<file path="config.mk">
export PLATFORM = ihp-sg13g2
export DESIGN_NAME = lsu_align_flat
export DESIGN_NICKNAME = d
export VERILOG_FILES = /design/src/rtl/lsu_align_if.sv /design/src/rtl/lsu_align.sv /design/src/flat_wrapper.sv
export SDC_FILE = /design/constraint.sdc
export NUM_CORES = 1
export LEC_CHECK = 0
export ABC_AREA = 1
export BUFFER_PORTS_ARGS = -buffer_cell sg13g2_buf_4
export CAP_MARGIN = 0
export CORE_MARGIN = 35
export CORE_UTILIZATION = 40
export CTS_CLUSTER_SIZE = 4
export DETAILED_ROUTE_END_ITERATION = 8
export SLEW_MARGIN = 10
export SYNTH_ARGS = -nofsm -noshare
export SYNTH_HDL_FRONTEND = slang
export SYNTH_SLANG_ARGS = --single-unit
</file>
<file path="constraint.sdc">
create_clock -name i_clk -period 1.2 [get_ports i_clk]
set_input_delay 0.12 -clock i_clk [delete_from_list [all_inputs] [get_ports i_clk]]
set_output_delay 0.12 -clock i_clk [all_outputs]
set_load 0.01 [all_outputs]
</file>
<file path="src/rtl/lsu_align_if.sv">
// Purpose: core-side request/response and memory-side bus bundle for lsu_align.
// Latency: wires only, no state.
// Backpressure: none here; stalls are carried by o_busy and i_mem_ack.
interface lsu_align_if;
   // Core request
   logic        i_req;
   logic        i_we;
   logic [2:0]  i_funct3;
   logic [31:0] i_addr;
   logic [31:0] i_wdata;

   // Core status / load result
   logic        o_busy;
   logic        o_done;
   logic        o_err_access;
   logic        o_err_timeout;
   logic [31:0] o_ld_data;
   logic [3:0]  o_ld_mask;
   logic        o_ld_unsigned;

   // Memory side
   logic        o_mem_req;
   logic        o_mem_we;
   logic [31:0] o_mem_addr;
   logic [31:0] o_mem_wdata;
   logic [3:0]  o_mem_be;
   logic        i_mem_ack;
   logic [31:0] i_mem_rdata;

   // The aligner itself: consumes core requests and memory responses
   modport slave (
      input  i_req, i_we, i_funct3, i_addr, i_wdata,
      input  i_mem_ack, i_mem_rdata,
      output o_busy, o_done, o_err_access, o_err_timeout,
      output o_ld_data, o_ld_mask, o_ld_unsigned,
      output o_mem_req, o_mem_we, o_mem_addr, o_mem_wdata, o_mem_be
   );

   // The environment: drives core requests and plays the memory
   modport master (
      output i_req, i_we, i_funct3, i_addr, i_wdata,
      output i_mem_ack, i_mem_rdata,
      input  o_busy, o_done, o_err_access, o_err_timeout,
      input  o_ld_data, o_ld_mask, o_ld_unsigned,
      input  o_mem_req, o_mem_we, o_mem_addr, o_mem_wdata, o_mem_be
   );
endinterface

</file>
<file path="src/rtl/lsu_align.sv">
// Purpose: RISC-V load/store aligner: size/alignment check, byte enables, store lane replication, load shift.
// Latency: request at N, o_mem_req from N+1, ack at N+k, o_done at N+k+1; illegal request done at N+1.
// Backpressure: o_busy stalls the core in ACCESS/RESP; memory stalls by withholding i_mem_ack up to TIMEOUT cycles.
module lsu_align #(
   parameter int unsigned TIMEOUT = 16
) (
   input logic        i_clk,
   input logic        i_reset,
   lsu_align_if.slave bus
);

   localparam logic [7:0] TMO = TIMEOUT[7:0];

   typedef enum logic [1:0] {
      IDLE   = 2'd0,
      ACCESS = 2'd1,
      RESP   = 2'd2
   } state_t;

   state_t      state_q;
   logic [7:0]  cnt_q;

   // Captured request attributes needed after the request is gone
   logic        we_q;
   logic [2:0]  f3_q;
   logic [1:0]  alo_q;

   // Registered outputs
   logic        busy_q;
   logic        done_q;
   logic        err_acc_q;
   logic        err_tmo_q;
   logic        mem_req_q;
   logic        mem_we_q;
   logic [31:0] mem_addr_q;
   logic [31:0] mem_wdata_q;
   logic [3:0]  mem_be_q;
   logic [31:0] ld_data_q;
   logic [3:0]  ld_mask_q;
   logic        ld_uns_q;

   // Request decode (valid only while IDLE samples i_req)
   logic        req_illegal;
   logic [3:0]  req_be;
   logic [31:0] req_wdata;

   // Load completion values derived from the captured request
   logic [31:0] ld_data_d;
   logic [3:0]  ld_mask_d;

   // Decode size code and address into legality, byte enables and replicated store data
   always_comb begin
      req_illegal = 1'b0;
      req_be      = 4'b0000;
      req_wdata   = bus.i_wdata;
      case (bus.i_funct3[1:0])
         2'b00: begin
            req_be    = 4'b0001 << bus.i_addr[1:0];
            req_wdata = {4{bus.i_wdata[7:0]}};
         end
         2'b01: begin
            req_be      = 4'b0011 << {bus.i_addr[1], 1'b0};
            req_wdata   = {2{bus.i_wdata[15:0]}};
            req_illegal = bus.i_addr[0];
         end
         2'b10: begin
            req_be      = 4'b1111;
            req_illegal = (bus.i_addr[1:0] != 2'b00);
         end
         default: begin
            req_illegal = 1'b1;
         end
      endcase
      // 110 has no unsigned-word meaning on RV32; unsigned codes have no store form
      if (bus.i_funct3 == 3'b110) begin
         req_illegal = 1'b1;
      end
      if (bus.i_we && bus.i_funct3[2]) begin
         req_illegal = 1'b1;
      end
   end

   // Shift the returned word so the addressed byte lands in [7:0], and size the mask
   always_comb begin
      ld_data_d = bus.i_mem_rdata >> {alo_q, 3'b000};
      case (f3_q[1:0])
         2'b00:   ld_mask_d = 4'b0001;
         2'b01:   ld_mask_d = 4'b0011;
         2'b10:   ld_mask_d = 4'b1111;
         default: ld_mask_d = 4'b0000;
      endcase
   end

   // Control FSM with all outputs registered
   always_ff @(posedge i_clk) begin
      if (i_reset) begin
         state_q     <= IDLE;
         cnt_q       <= 8'd0;
         we_q        <= 1'b0;
         f3_q        <= 3'b000;
         alo_q       <= 2'b00;
         busy_q      <= 1'b0;
         done_q      <= 1'b0;
         err_acc_q   <= 1'b0;
         err_tmo_q   <= 1'b0;
         mem_req_q   <= 1'b0;
         mem_we_q    <= 1'b0;
         mem_addr_q  <= 32'd0;
         mem_wdata_q <= 32'd0;
         mem_be_q    <= 4'b0000;
         ld_data_q   <= 32'd0;
         ld_mask_q   <= 4'b0000;
         ld_uns_q    <= 1'b0;
      end else begin
         // Completion flags are single-cycle pulses unless set below
         done_q    <= 1'b0;
         err_acc_q <= 1'b0;
         err_tmo_q <= 1'b0;
         case (state_q)
            IDLE: begin
               if (bus.i_req) begin
                  we_q   <= bus.i_we;
                  f3_q   <= bus.i_funct3;
                  alo_q  <= bus.i_addr[1:0];
                  busy_q <= 1'b1;
                  if (req_illegal) begin
                     // Rejected without touching memory
                     state_q   <= RESP;
                     done_q    <= 1'b1;
                     err_acc_q <= 1'b1;
                     if (!bus.i_we) begin
                        ld_data_q <= 32'd0;
                        ld_mask_q <= 4'b0000;
                        ld_uns_q  <= 1'b0;
                     end
                  end else begin
                     state_q     <= ACCESS;
                     cnt_q       <= 8'd1;
                     mem_req_q   <= 1'b1;
                     mem_we_q    <= bus.i_we;
                     mem_addr_q  <= {bus.i_addr[31:2], 2'b00};
                     mem_wdata_q <= req_wdata;
                     mem_be_q    <= req_be;
                  end
               end
            end

            ACCESS: begin
               if (bus.i_mem_ack || (cnt_q == TMO)) begin
                  // Ack wins over a timeout landing in the same cycle
                  state_q     <= RESP;
                  cnt_q       <= 8'd0;
                  done_q      <= 1'b1;
                  err_tmo_q   <= !bus.i_mem_ack;
                  mem_req_q   <= 1'b0;
                  mem_we_q    <= 1'b0;
                  mem_addr_q  <= 32'd0;
                  mem_wdata_q <= 32'd0;
                  mem_be_q    <= 4'b0000;
                  if (!we_q) begin
                     if (bus.i_mem_ack) begin
                        ld_data_q <= ld_data_d;
                        ld_mask_q <= ld_mask_d;
                        ld_uns_q  <= f3_q[2];
                     end else begin
                        ld_data_q <= 32'd0;
                        ld_mask_q <= 4'b0000;
                        ld_uns_q  <= 1'b0;
                     end
                  end
               end else begin
                  cnt_q <= cnt_q + 8'd1;
               end
            end

            RESP: begin
               state_q <= IDLE;
               busy_q  <= 1'b0;
            end

            default: begin
               state_q <= IDLE;
               busy_q  <= 1'b0;
            end
         endcase
      end
   end

   assign bus.o_busy        = busy_q;
   assign bus.o_done        = done_q;
   assign bus.o_err_access  = err_acc_q;
   assign bus.o_err_timeout = err_tmo_q;
   assign bus.o_mem_req     = mem_req_q;
   assign bus.o_mem_we      = mem_we_q;
   assign bus.o_mem_addr    = mem_addr_q;
   assign bus.o_mem_wdata   = mem_wdata_q;
   assign bus.o_mem_be      = mem_be_q;
   assign bus.o_ld_data     = ld_data_q;
   assign bus.o_ld_mask     = ld_mask_q;
   assign bus.o_ld_unsigned = ld_uns_q;

endmodule

</file>
<file path="src/flat_wrapper.sv">
// flat-port wrapper written by rule: the top's interface ports become plain ports
module lsu_align_flat 
#(
   parameter int unsigned TIMEOUT = 16
)
  (i_clk, i_reset, bus_i_req, bus_i_we, bus_i_funct3, bus_i_addr, bus_i_wdata, bus_i_mem_ack, bus_i_mem_rdata, bus_o_busy, bus_o_done, bus_o_err_access, bus_o_err_timeout, bus_o_ld_data, bus_o_ld_mask, bus_o_ld_unsigned, bus_o_mem_req, bus_o_mem_we, bus_o_mem_addr, bus_o_mem_wdata, bus_o_mem_be);
  lsu_align_if bus_i ();
  input logic i_clk;
  input logic i_reset;
  input wire logic [$bits(bus_i.i_req)-1:0] bus_i_req;
  input wire logic [$bits(bus_i.i_we)-1:0] bus_i_we;
  input wire logic [$bits(bus_i.i_funct3)-1:0] bus_i_funct3;
  input wire logic [$bits(bus_i.i_addr)-1:0] bus_i_addr;
  input wire logic [$bits(bus_i.i_wdata)-1:0] bus_i_wdata;
  input wire logic [$bits(bus_i.i_mem_ack)-1:0] bus_i_mem_ack;
  input wire logic [$bits(bus_i.i_mem_rdata)-1:0] bus_i_mem_rdata;
  output wire logic [$bits(bus_i.o_busy)-1:0] bus_o_busy;
  output wire logic [$bits(bus_i.o_done)-1:0] bus_o_done;
  output wire logic [$bits(bus_i.o_err_access)-1:0] bus_o_err_access;
  output wire logic [$bits(bus_i.o_err_timeout)-1:0] bus_o_err_timeout;
  output wire logic [$bits(bus_i.o_ld_data)-1:0] bus_o_ld_data;
  output wire logic [$bits(bus_i.o_ld_mask)-1:0] bus_o_ld_mask;
  output wire logic [$bits(bus_i.o_ld_unsigned)-1:0] bus_o_ld_unsigned;
  output wire logic [$bits(bus_i.o_mem_req)-1:0] bus_o_mem_req;
  output wire logic [$bits(bus_i.o_mem_we)-1:0] bus_o_mem_we;
  output wire logic [$bits(bus_i.o_mem_addr)-1:0] bus_o_mem_addr;
  output wire logic [$bits(bus_i.o_mem_wdata)-1:0] bus_o_mem_wdata;
  output wire logic [$bits(bus_i.o_mem_be)-1:0] bus_o_mem_be;
  assign bus_i.i_req = bus_i_req;
  assign bus_i.i_we = bus_i_we;
  assign bus_i.i_funct3 = bus_i_funct3;
  assign bus_i.i_addr = bus_i_addr;
  assign bus_i.i_wdata = bus_i_wdata;
  assign bus_i.i_mem_ack = bus_i_mem_ack;
  assign bus_i.i_mem_rdata = bus_i_mem_rdata;
  assign bus_o_busy = bus_i.o_busy;
  assign bus_o_done = bus_i.o_done;
  assign bus_o_err_access = bus_i.o_err_access;
  assign bus_o_err_timeout = bus_i.o_err_timeout;
  assign bus_o_ld_data = bus_i.o_ld_data;
  assign bus_o_ld_mask = bus_i.o_ld_mask;
  assign bus_o_ld_unsigned = bus_i.o_ld_unsigned;
  assign bus_o_mem_req = bus_i.o_mem_req;
  assign bus_o_mem_we = bus_i.o_mem_we;
  assign bus_o_mem_addr = bus_i.o_mem_addr;
  assign bus_o_mem_wdata = bus_i.o_mem_wdata;
  assign bus_o_mem_be = bus_i.o_mem_be;
  lsu_align #(.TIMEOUT(TIMEOUT)) u_core (.i_clk(i_clk), .i_reset(i_reset), .bus(bus_i));
endmodule
</file>
Word level (Yosys, flattened, before mapping). Index checks and enable logic that the tools add are counted.

Word-level logic and storage cells: 112. Flip-flop bits (word level): 127. Output and inout port bits: 111.

Bitwise logic cells: 3. Muxes and demuxes: 59. Reduce and logical (&&, ||, !) cells: 16. Shift-type cells: 3. Add/sub/neg operators: 1. Equal/unequal tests: 13.

Operator list (number): 2-to-1 mux 32 bit (11); case mux 32 bit (2 select lines) (4); 2-to-1 mux 4 bit (9); right shift 32 x 5 -> 32 bit (1); 2-to-1 mux 8 bit (3); case mux 4 bit (3 select lines) (2); 2-to-1 mux 1 bit (17); case mux 4 bit (2 select lines) (2); case mux 8 bit (2 select lines) (1); case mux 1 bit (2 select lines) (5); adder 8 x 1 -> 8 bit, second input constant (1); == test 8 x 5 -> 1 bit, second input constant (1); inequality test 2 bit, second input constant (4); == test 2 x 1 -> 1 bit, second input constant (3); zero test 2 bit (3); 2-to-1 mux 2 bit (3); AND reduction 2 bit (3); AND reduction 6 bit (1); == test 2 bit, second input constant (2); inequality test 2 x 1 -> 1 bit, second input constant (2); case mux 2 bit (2 select lines) (1); AND reduction 4 bit (1); nonzero test 2 bit (2); left shift 1 x 2 -> 4 bit, first input constant (1); other kinds (10) (12).

Longest topological paths before layout. Gate-level depths: netlist of run 1.

Word-level depth: 7. Mapped depth: 12. Mapped depth without buffers: 10.

Worst setup path after synthesis of run 1. OpenSTA, ideal clock, no wires.

Kind: reg2reg. Start point: reg u_core.cnt_q[0]. End point: reg u_core.mem_addr_q[29], in the netlist u_core.bus.o_mem_addr[29]. Path slack: 164 ps. Setup time: 118 ps. Buffers on the path: 3. Arrival: 918 ps. Cell stages (with the launch flop): 13. Data required time: 1082 ps. Path through: dfrbpq_1 nor2_2 nand2_1 inv_1 nand2_1 nand3_1 nand2_2 nor2_2 buf_4 buf_8 buf_8 nand3_1 nand2_1.

Word-level cells in the longest chain between the ends: 4.

Ends and longest elaborated chain: start, declared (line lsu_align.sv:21) `logic [7:0] cnt_q;`; start signal, assigned (line lsu_align.sv:172) `cnt_q <= cnt_q + 8'd1;`; == test 8 x 5 -> 1 bit (line lsu_align.sv:149) `if (bus.i_mem_ack || (cnt_q == TMO)) begin`; logical OR 1 bit (line lsu_align.sv:149); inequality test 2 x 1 -> 1 bit (no source line); AND reduction 4 bit (no source line); end signal, assigned (line lsu_align.sv:141) `mem_addr_q <= {bus.i_addr[31:2], 2'b00};`; end, declared (line lsu_align.sv:35) `logic [31:0] mem_addr_q;`.

Every way passes these cells. A chain may end at the register's enable or synchronous reset.

Worst setup path in the final report of run 1.
Start point: reg u_core.state_q[1]. End point: reg u_core.ld_data_q[28], in the netlist u_core.bus.o_ld_data[28].

Word-level cells in the longest chain between the ends: 3. Elaborated cells between the ends (all ways): 10.

Ends and longest elaborated chain: start, declared (line lsu_align.sv:20) `state_t state_q;`; start signal, assigned (line lsu_align.sv:97) `state_q <= IDLE;`; start signal, assigned (line lsu_align.sv:128) `state_q <= RESP;`; start signal, assigned (line lsu_align.sv:137) `state_q <= ACCESS;`; == test 2 x 1 -> 1 bit or zero test 2 bit (tied branches) (line lsu_align.sv:119) `case (state_q)`; inequality test 2 bit (no source line), or another cell as far along; AND reduction 6 bit (no source line); end signal, assigned (line lsu_align.sv:162) `ld_data_q <= ld_data_d;`; end, declared (line lsu_align.sv:38) `logic [31:0] ld_data_q;`.

Parallel ways exist; a longest one is shown, timed or not.

==> flow_summary_export.csv, run 1 <==
group,metric,value,unit
finish,syn2layout_area_growth,65.95,%
setup_path,critPathBufInv,4,
finish,layout-drive-gt1-share,30.47,%
synth,synth_seq_cells,124,
finish,regArea,6078,um2
floorplan,core_region_area,29560,um2
finish,finish.utilization,68.18,%
timing,skew,10.84,ps
clock_network,ctsHtreeMaxLevel,5,
floorplan,chipHeight,244.2,um
setup_path,worstSetupPathType,"flop to flop",
min_path,worst_hold_path.num_cells,5,
global_routing,global_route.usage.total,7.857,%
power_and_ir_drop,switching_share,19.69,%
detailed_routing,detailedRoute.firstPassIterationCount,4,
detailed_routing,dr_wl_metal4,863,um
detailed_routing,vias_cell,5.064,
detailed_routing,wl_metal2,18570,um
synth,syn_avg_cell_area,14.65,um2
detailed_routing,drtIter0Drc,326,
placed_design,dp_hpwl,28790,um
outcome,failing_checks,"fanout limit, setup timing",
timing,timing.final.max_slew_violations,0,
timing,finalHoldWorstSlack,12.04,ps
timing,grt_setup_unrepaired,"true",
timing,max_fanout_violation_count,1,
finish,area_used_by_multi_input_combinational_logic,5260,um2
timing,maxClockFrequency,825.3,MHz
power_and_ir_drop,power.switching,2.765,mW
floorplan,num_rows,45,
clock_network,ctsRootBufferMaster,"buf_8",
floorplan,die_width,244.2,um
timing,tightest_slew,248.7,ps
clock_network,clkLatencyLatePin,370,ps
detailed_routing,route.antenna.remaining_nets,0,
power_and_ir_drop,vdd.ir_drop.worst,24200,uV
detailed_routing,route.vias.total,6832,
finish,most_frequent_cells_in_the_layout,"213 x buf_4, 161 x nand3_1, 145 x nand2_1, 124 x tiehi, 122 x dfrbpq_1",
synth,ys.warnings.count,1,
synth,synth_sequential_area_ratio,50.02,%
timing,post-route-worst-setup-slack,-11.68,ps
global_routing,wire_length_of_the_first_global_routing_pass,51620,um
finish,fin_nets,1451,
detailed_routing,postRouteWirelength,36160,um
finish,layout.cells.most_common,"buf_4",
setup_path,cp_slowest_stage_delay,210,ps
clock_network,clk_transition_reported_paths,30,ps
synth,synthesis.instances,829,
power_and_ir_drop,p_leak,781.3,nW
synth,combined_area_of_all_synthesized_cells,12140,um2
timing,worst_slew_margin_relative_to_its_limit,90.08,%
global_routing,vias_in_the_first_global_route,7207,
clock_network,max-clock-path-buffers,3,
global_routing,globalRouteOverflowTotal,0,
timing,period_needed,1212,ps
setup_path,crit_path_start_kind,"flop",
power_and_ir_drop,total_power,14.04,mW
setup_path,crit_family,"simple AND/OR/NAND/NOR gates",
job,maxcap_violations,0,
finish,fillers,1436,
power_and_ir_drop,cellInternalPower,11.28,mW
synth,ys.flop_type,"dfrbpq_1",
timing,timing.final.setup_violations,3,
floorplan,nWellTaps,0,
setup_path,timing.critical_path.to_type,"flop",
power_and_ir_drop,clockPowerShare,39.3,%
power_and_ir_drop,power.density,696.9,nW/um2
clock_network,tritoncts,"done",
setup_path,worstPathMaxFanout,6,
global_routing,grt_max_degree,17,
global_routing,antenna_found_initial,0,
power_and_ir_drop,power_frac_seq,43.7,%
finish,insertedDiodeCount,0,
setup_path,cp_data_required_time,1440,ps
detailed_routing,drc,0,
floorplan,io-pin-count,215,
placed_design,port_buf_inserts,212,
floorplan,dieArea,59650,um2
clock_network,clock_sink_count,124,
detailed_routing,routed_metal3_length,16720,um
outcome,outcome,"finished with violations",
clock_network,total_cts_buffers,49,
setup_path,cp.arrival,1450,ps
timing,layout_worst_path_cycle_share,101.0,%
min_path,hold_class,"primary input to flop",
setup_path,worst-path-stages,11,
timing,finalHoldViolations,0,
power_and_ir_drop,share_comb_of_total_power,16.9,%
placed_design,gp_congestion,0.5862,
setup_path,rr_worst_depth,11,
setup_path,critical_path_s_slowest_cell,"dfrbpq_2",
synth,netlist-cell-type-count,28,
detailed_routing,route.detailed.wl_per_inst,26.81,um
setup_path,crit_path_cell_trace,"inv_4, nand2_2, buf_2, nor2_2, inv_4, nor2_2, buf_8, nand3_1, nand2_2, nand2_1, nor2_1",
floorplan,initial_core_util,41.09,%
[per-stage QoR]
| step | cells | setup TNS, ps | cell area [um2] | worst slack, ps |
|---|---|---|---|---|
| finish | 1349 | -18.00 | 20150 | -11.68 |
| global route | 1349 | -4513 | 20150 | -141.0 |
| CTS | 1337 | -3.493 | 19050 | -2.732 |
| detailed placement | 1235 | -1948 | 16710 | -151.3 |
| global placement | 1232 | -1.801 | 16690 | -1.801 |
| floorplan | 953 | 0 | 13040 | 164.0 |
[cells by family after synthesis]
group,count (synthesis),synth area share [%]
mux,8,1.195
xor+xnor,2,0.2391
buf+inv,110,8.188
simple gates,481,32.30
flops,124,50.02
other cells,2,0.1195
compound gates,102,7.932
[worst min-delay path, delay by kind of cell]
kind,cells,cell delay [ps]
buffers and inverters,1,60
and+or+nand+nor,4,160
[synth_stat cells (8+ instances only)]
| cell | instances | area, um2 |
|---|---|---|
| a21o_1 | 8 | 101.6 |
| a21oi_1 | 43 | 390.1 |
| buf_1 | 31 | 225.0 |
| buf_2 | 12 | 108.9 |
| buf_4 | 15 | 217.7 |
| buf_8 | 8 | 188.7 |
| dfrbpq_1 | 124 | 6075 |
| inv_1 | 40 | 217.7 |
| mux2_1 | 8 | 145.2 |
| nand2_1 | 179 | 1299 |
| nand2b_1 | 16 | 145.2 |
| nand3_1 | 161 | 1461 |
| nor2_1 | 96 | 696.7 |
| nor2_2 | 10 | 108.9 |
| o21ai_1 | 46 | 417.3 |
[state kept, by name, indices dropped and copies added (netlist names), 2 cells and up]
register and count:
u_core.alo_q 2, u_core.bus.o_mem_wdata 32, u_core.state_q 2, u_core.bus.o_ld_mask 3, u_core.cnt_q 8, u_core.bus.o_mem_be 4, u_core.f3_q 3, u_core.bus.o_ld_data 32
u_core.bus.o_mem_addr 30
[power groups by stage]
stage          combinational, mW  clock (mW)  sequential (mW)
2_1_floorplan              0.865           0             6.19
3_3_place_gp                1.84           0             6.18
3_5_place_dp                1.85           0             6.18
4_1_cts                     1.97        5.60             6.14
5_1_grt                     2.57        5.85             6.16
6_report                    2.38        5.53             6.14
[area by class of cell]
cell class,count,area share [%]
flip-flops and latches,124,30.16
multi-input cells,593,26.10
repair buffers,409,30.35
clock inverters,4,0.1080
clock buffers,49,7.464
inverters,44,1.278
tie cells,126,4.538
[path summary, 6_finish.rpt]
| check | from | to | slack, ps |
|---|---|---|---|
| worst max-delay path | u_core.state_q[1] | u_core.bus.o_ld_data[28] | -10 |
| worst min-delay path | bus_i_mem_rdata[25] | u_core.bus.o_ld_data[25] | 10 |
| worst max register to register | u_core.state_q[1] | u_core.bus.o_ld_data[28] | -10 |
| worst min register to register | u_core.bus.o_mem_wdata[23] | u_core.bus.o_mem_wdata[23] | 290 |
[layer usage]
metal / track usage [%] / part of all wire [%] / vias up
Metal1: - / - / 3720
Metal2: 18.62 / 51 / 3006
Metal3: 13.21 / 46 / 104
Metal4: 0.1387 / 2.4 / 2
Metal5: 0 / 0.0028 / -
[timing repair]
action	in CTS	in global routing
hold buffers	48	0
hold endpoints to repair	49	0
resized for setup	10	132
setup endpoints to repair	37	110
setup buffers	1	12
pin swaps	1	45
(Power assumes the default switching activity.)
==> inputs of run 2 (changes only) <==
--- a/config.mk
+++ b/config.mk
@@ -12,6 +12,7 @@
 export CORE_UTILIZATION = 40
 export CTS_CLUSTER_SIZE = 4
 export DETAILED_ROUTE_END_ITERATION = 8
+export GPL_TIMING_DRIVEN = 0
 export SLEW_MARGIN = 10
 export SYNTH_ARGS = -nofsm -noshare
 export SYNTH_HDL_FRONTEND = slang
==> run 2 against run 1 <==
The flow still finishes with violations (fanout limit, setup timing). Critical path depth grew 3. Sequential share of layout area shrank 1.1 points. Clock-buffer cell count is the same. Hold slack gained 12 ps. Clock power is essentially flat. Critical path type unchanged. Critical endpoint is now u_core.bus.o_mem_addr[28]. Largest power group unchanged.
==> flow_summary_export.csv, run 2 (synthesis results as in run 1) <==
group,metric,value,unit
detailed_routing,route.antenna.remaining_nets,0,
detailed_routing,drc,0,
floorplan,nWellTaps,0,
setup_path,timing.critical_path.to_type,"flop",
setup_path,cp.arrival,1510,ps
setup_path,worstSetupPathType,"flop to flop",
detailed_routing,vias_cell,5.197,
finish,layout-drive-gt1-share,35.15,%
setup_path,worst_r2r_startpoint,"u_core.cnt_q[0]",
floorplan,io-pin-count,215,
setup_path,worst_r2r_endpoint,"u_core.bus.o_mem_addr[28]",
global_routing,grt_max_degree,17,
setup_path,rr_worst_depth,14,
global_routing,antenna_found_initial,0,
finish,finish.utilization,70.90,%
detailed_routing,detailedRoute.firstPassIterationCount,4,
setup_path,register_to_register_setup_slack,-60,ps
detailed_routing,drtIter0Drc,330,
finish,layout.cells.most_common,"buf_4",
global_routing,globalRouteOverflowTotal,0,
floorplan,num_rows,45,
detailed_routing,route.detailed.wl_per_inst,28.79,um
detailed_routing,route.vias.total,7068,
setup_path,worstPathMaxFanout,8,
placed_design,dpl_worst_slack,-631.0,ps
finish,syn2layout_area_growth,72.57,%
clock_network,clk_transition_reported_paths,30,ps
placed_design,gp_congestion,0.5842,
outcome,outcome,"finished with violations",
global_routing,vias_in_the_first_global_route,7410,
floorplan,initial_core_util,41.09,%
finish,fin_nets,1462,
timing,worst_slew_margin_relative_to_its_limit,86.89,%
timing,maxClockFrequency,792.8,MHz
timing,skew,7.882,ps
timing,finalHoldViolations,0,
timing,grt_setup_unrepaired,"true",
floorplan,dieArea,59650,um2
power_and_ir_drop,p_leak,762.7,nW
timing,timing.final.setup_violations,30,
min_path,worst_hold_path.num_cells,5,
clock_network,total_cts_buffers,49,
detailed_routing,postRouteWirelength,39160,um
timing,timing.final.max_slew_violations,0,
timing,tightest_slew,328.6,ps
detailed_routing,dr_wl_metal4,849,um
placed_design,dp_hpwl,30440,um
timing,post-route-worst-setup-slack,-61.32,ps
outcome,failing_checks,"fanout limit, setup timing",
clock_network,ctsRootBufferMaster,"buf_8",
detailed_routing,routed_metal3_length,17780,um
floorplan,core_region_area,29560,um2
finish,insertedDiodeCount,0,
floorplan,chipHeight,244.2,um
min_path,hold_start,"bus_i_mem_rdata[29]",
timing,finalHoldWorstSlack,23.96,ps
global_routing,global_route.usage.total,8.460,%
finish,most_frequent_cells_in_the_layout,"219 x buf_4, 161 x nand3_1, 124 x tiehi, 120 x nand2_1, 115 x dfrbpq_1",
clock_network,max-clock-path-buffers,3,
setup_path,crit_path_start_kind,"flop",
timing,layout_worst_path_cycle_share,105.1,%
setup_path,cp_data_required_time,1440,ps
job,maxcap_violations,0,
timing,max_fanout_violation_count,1,
timing,period_needed,1261,ps
clock_network,clkLatencyLatePin,370,ps
power_and_ir_drop,power.density,691.1,nW/um2
clock_network,ctsHtreeMaxLevel,5,
floorplan,die_width,244.2,um
global_routing,wire_length_of_the_first_global_routing_pass,55290,um
min_path,whs_endpoint,"u_core.bus.o_ld_data[29]",
clock_network,clock_sink_count,124,
power_and_ir_drop,vdd.ir_drop.worst,16200,uV
min_path,hold_class,"primary input to flop",
clock_network,tritoncts,"done",
placed_design,port_buf_inserts,212,
detailed_routing,wl_metal2,20520,um
-- run 2: cell count changes in the layout (fill, tap and decap cells not counted), moves of 6 or more --
| cell | change |
|---|---|
| buf_2 | +6 |
| nand2_1 | -25 |
| dfrbpq_2 | +7 |
| buf_1 | -10 |
| nand2_2 | +25 |
| buf_16 | +17 |
| dfrbpq_1 | -7 |
| buf_8 | -9 |
| buf_4 | +6 |
| nor2_1 | -14 |
| nor2_2 | +14 |
-- run 2: power breakdown --
group / total (mW) / internal [mW] / switching (mW)
Clock: 5.54 / 3.95 / 1.59
Sequential: 6.13 / 6.02 / 0.116
Combinational: 2.81 / 1.59 / 1.22
Total: 14.5 / 11.6 / 2.92
-- run 2: worst max path at each step --
stage	cells after the start	startpoint	to	slack, ps
global placement	11	bus_i_funct3[1]	u_core.bus.o_mem_wdata[14]	-150
detailed placement	15	bus_i_funct3[1]	u_core.bus.o_mem_wdata[18]	-630
finish	14	u_core.cnt_q[0]	u_core.bus.o_mem_addr[28]	-60
floorplan	12	u_core.cnt_q[0]	u_core.bus.o_mem_addr[29]	160
global route	14	u_core.cnt_q[0]	u_core.bus.o_mem_addr[28]	-150
CTS	14	u_core.cnt_q[1]	u_core.bus.o_mem_addr[28]	-50
-- run 2: worst max-delay path, stage by stage (launching register included) --
cell and delay (ps):
dfrbpq_2 190, nor2_2 80, nand2_2 60, inv_2 30, nand2_2 50, nand3_1 70
nand2_2 80, nor2_2 70, buf_8 100, buf_16 70, buf_16 60, buf_16 60
buf_16 60, nand3_1 100, nand2_1 60
-- run 2: metrics by stage --
stage          power (mW)  setup TNS, ps  cells  cell area, um2
3_3_place_gp        7.911          -4967   1165           16120
5_1_grt             14.96          -8774   1360           20960
6_report            14.48         -383.3   1360           20960
3_5_place_dp        8.023         -50070   1224           16550
4_1_cts             13.89         -397.1   1353           19600
2_1_floorplan       7.058              0    953           13040
-- run 2: what timing repair did --
action	4_1_cts	5_1_grt
gates resized for setup	100	166
setup endpoints to repair	108	110
hold buffers	49	0
pin swaps	14	48
endpoints found under the hold margin	49	0
setup buffers	27	13
-- run 2: layer usage --
layer	track usage, %	share of wire, %	up-vias
Metal5	0	0.031	-
Metal4	0.1460	2.2	4
Metal3	13.95	45	130
Metal2	20.39	52	3169
Metal1	-	-	3765
-- run 2: layout make-up --
class	instances	area (um2)
multi-input cells	593	5405
repair buffers	355	5476
tie cells	126	914.5
inverters	44	259.5
flip-flops and latches	124	6091
clock inverters	4	21.77
fillers	1346	8600
plain buffers	65	1285
clock buffers	49	1504
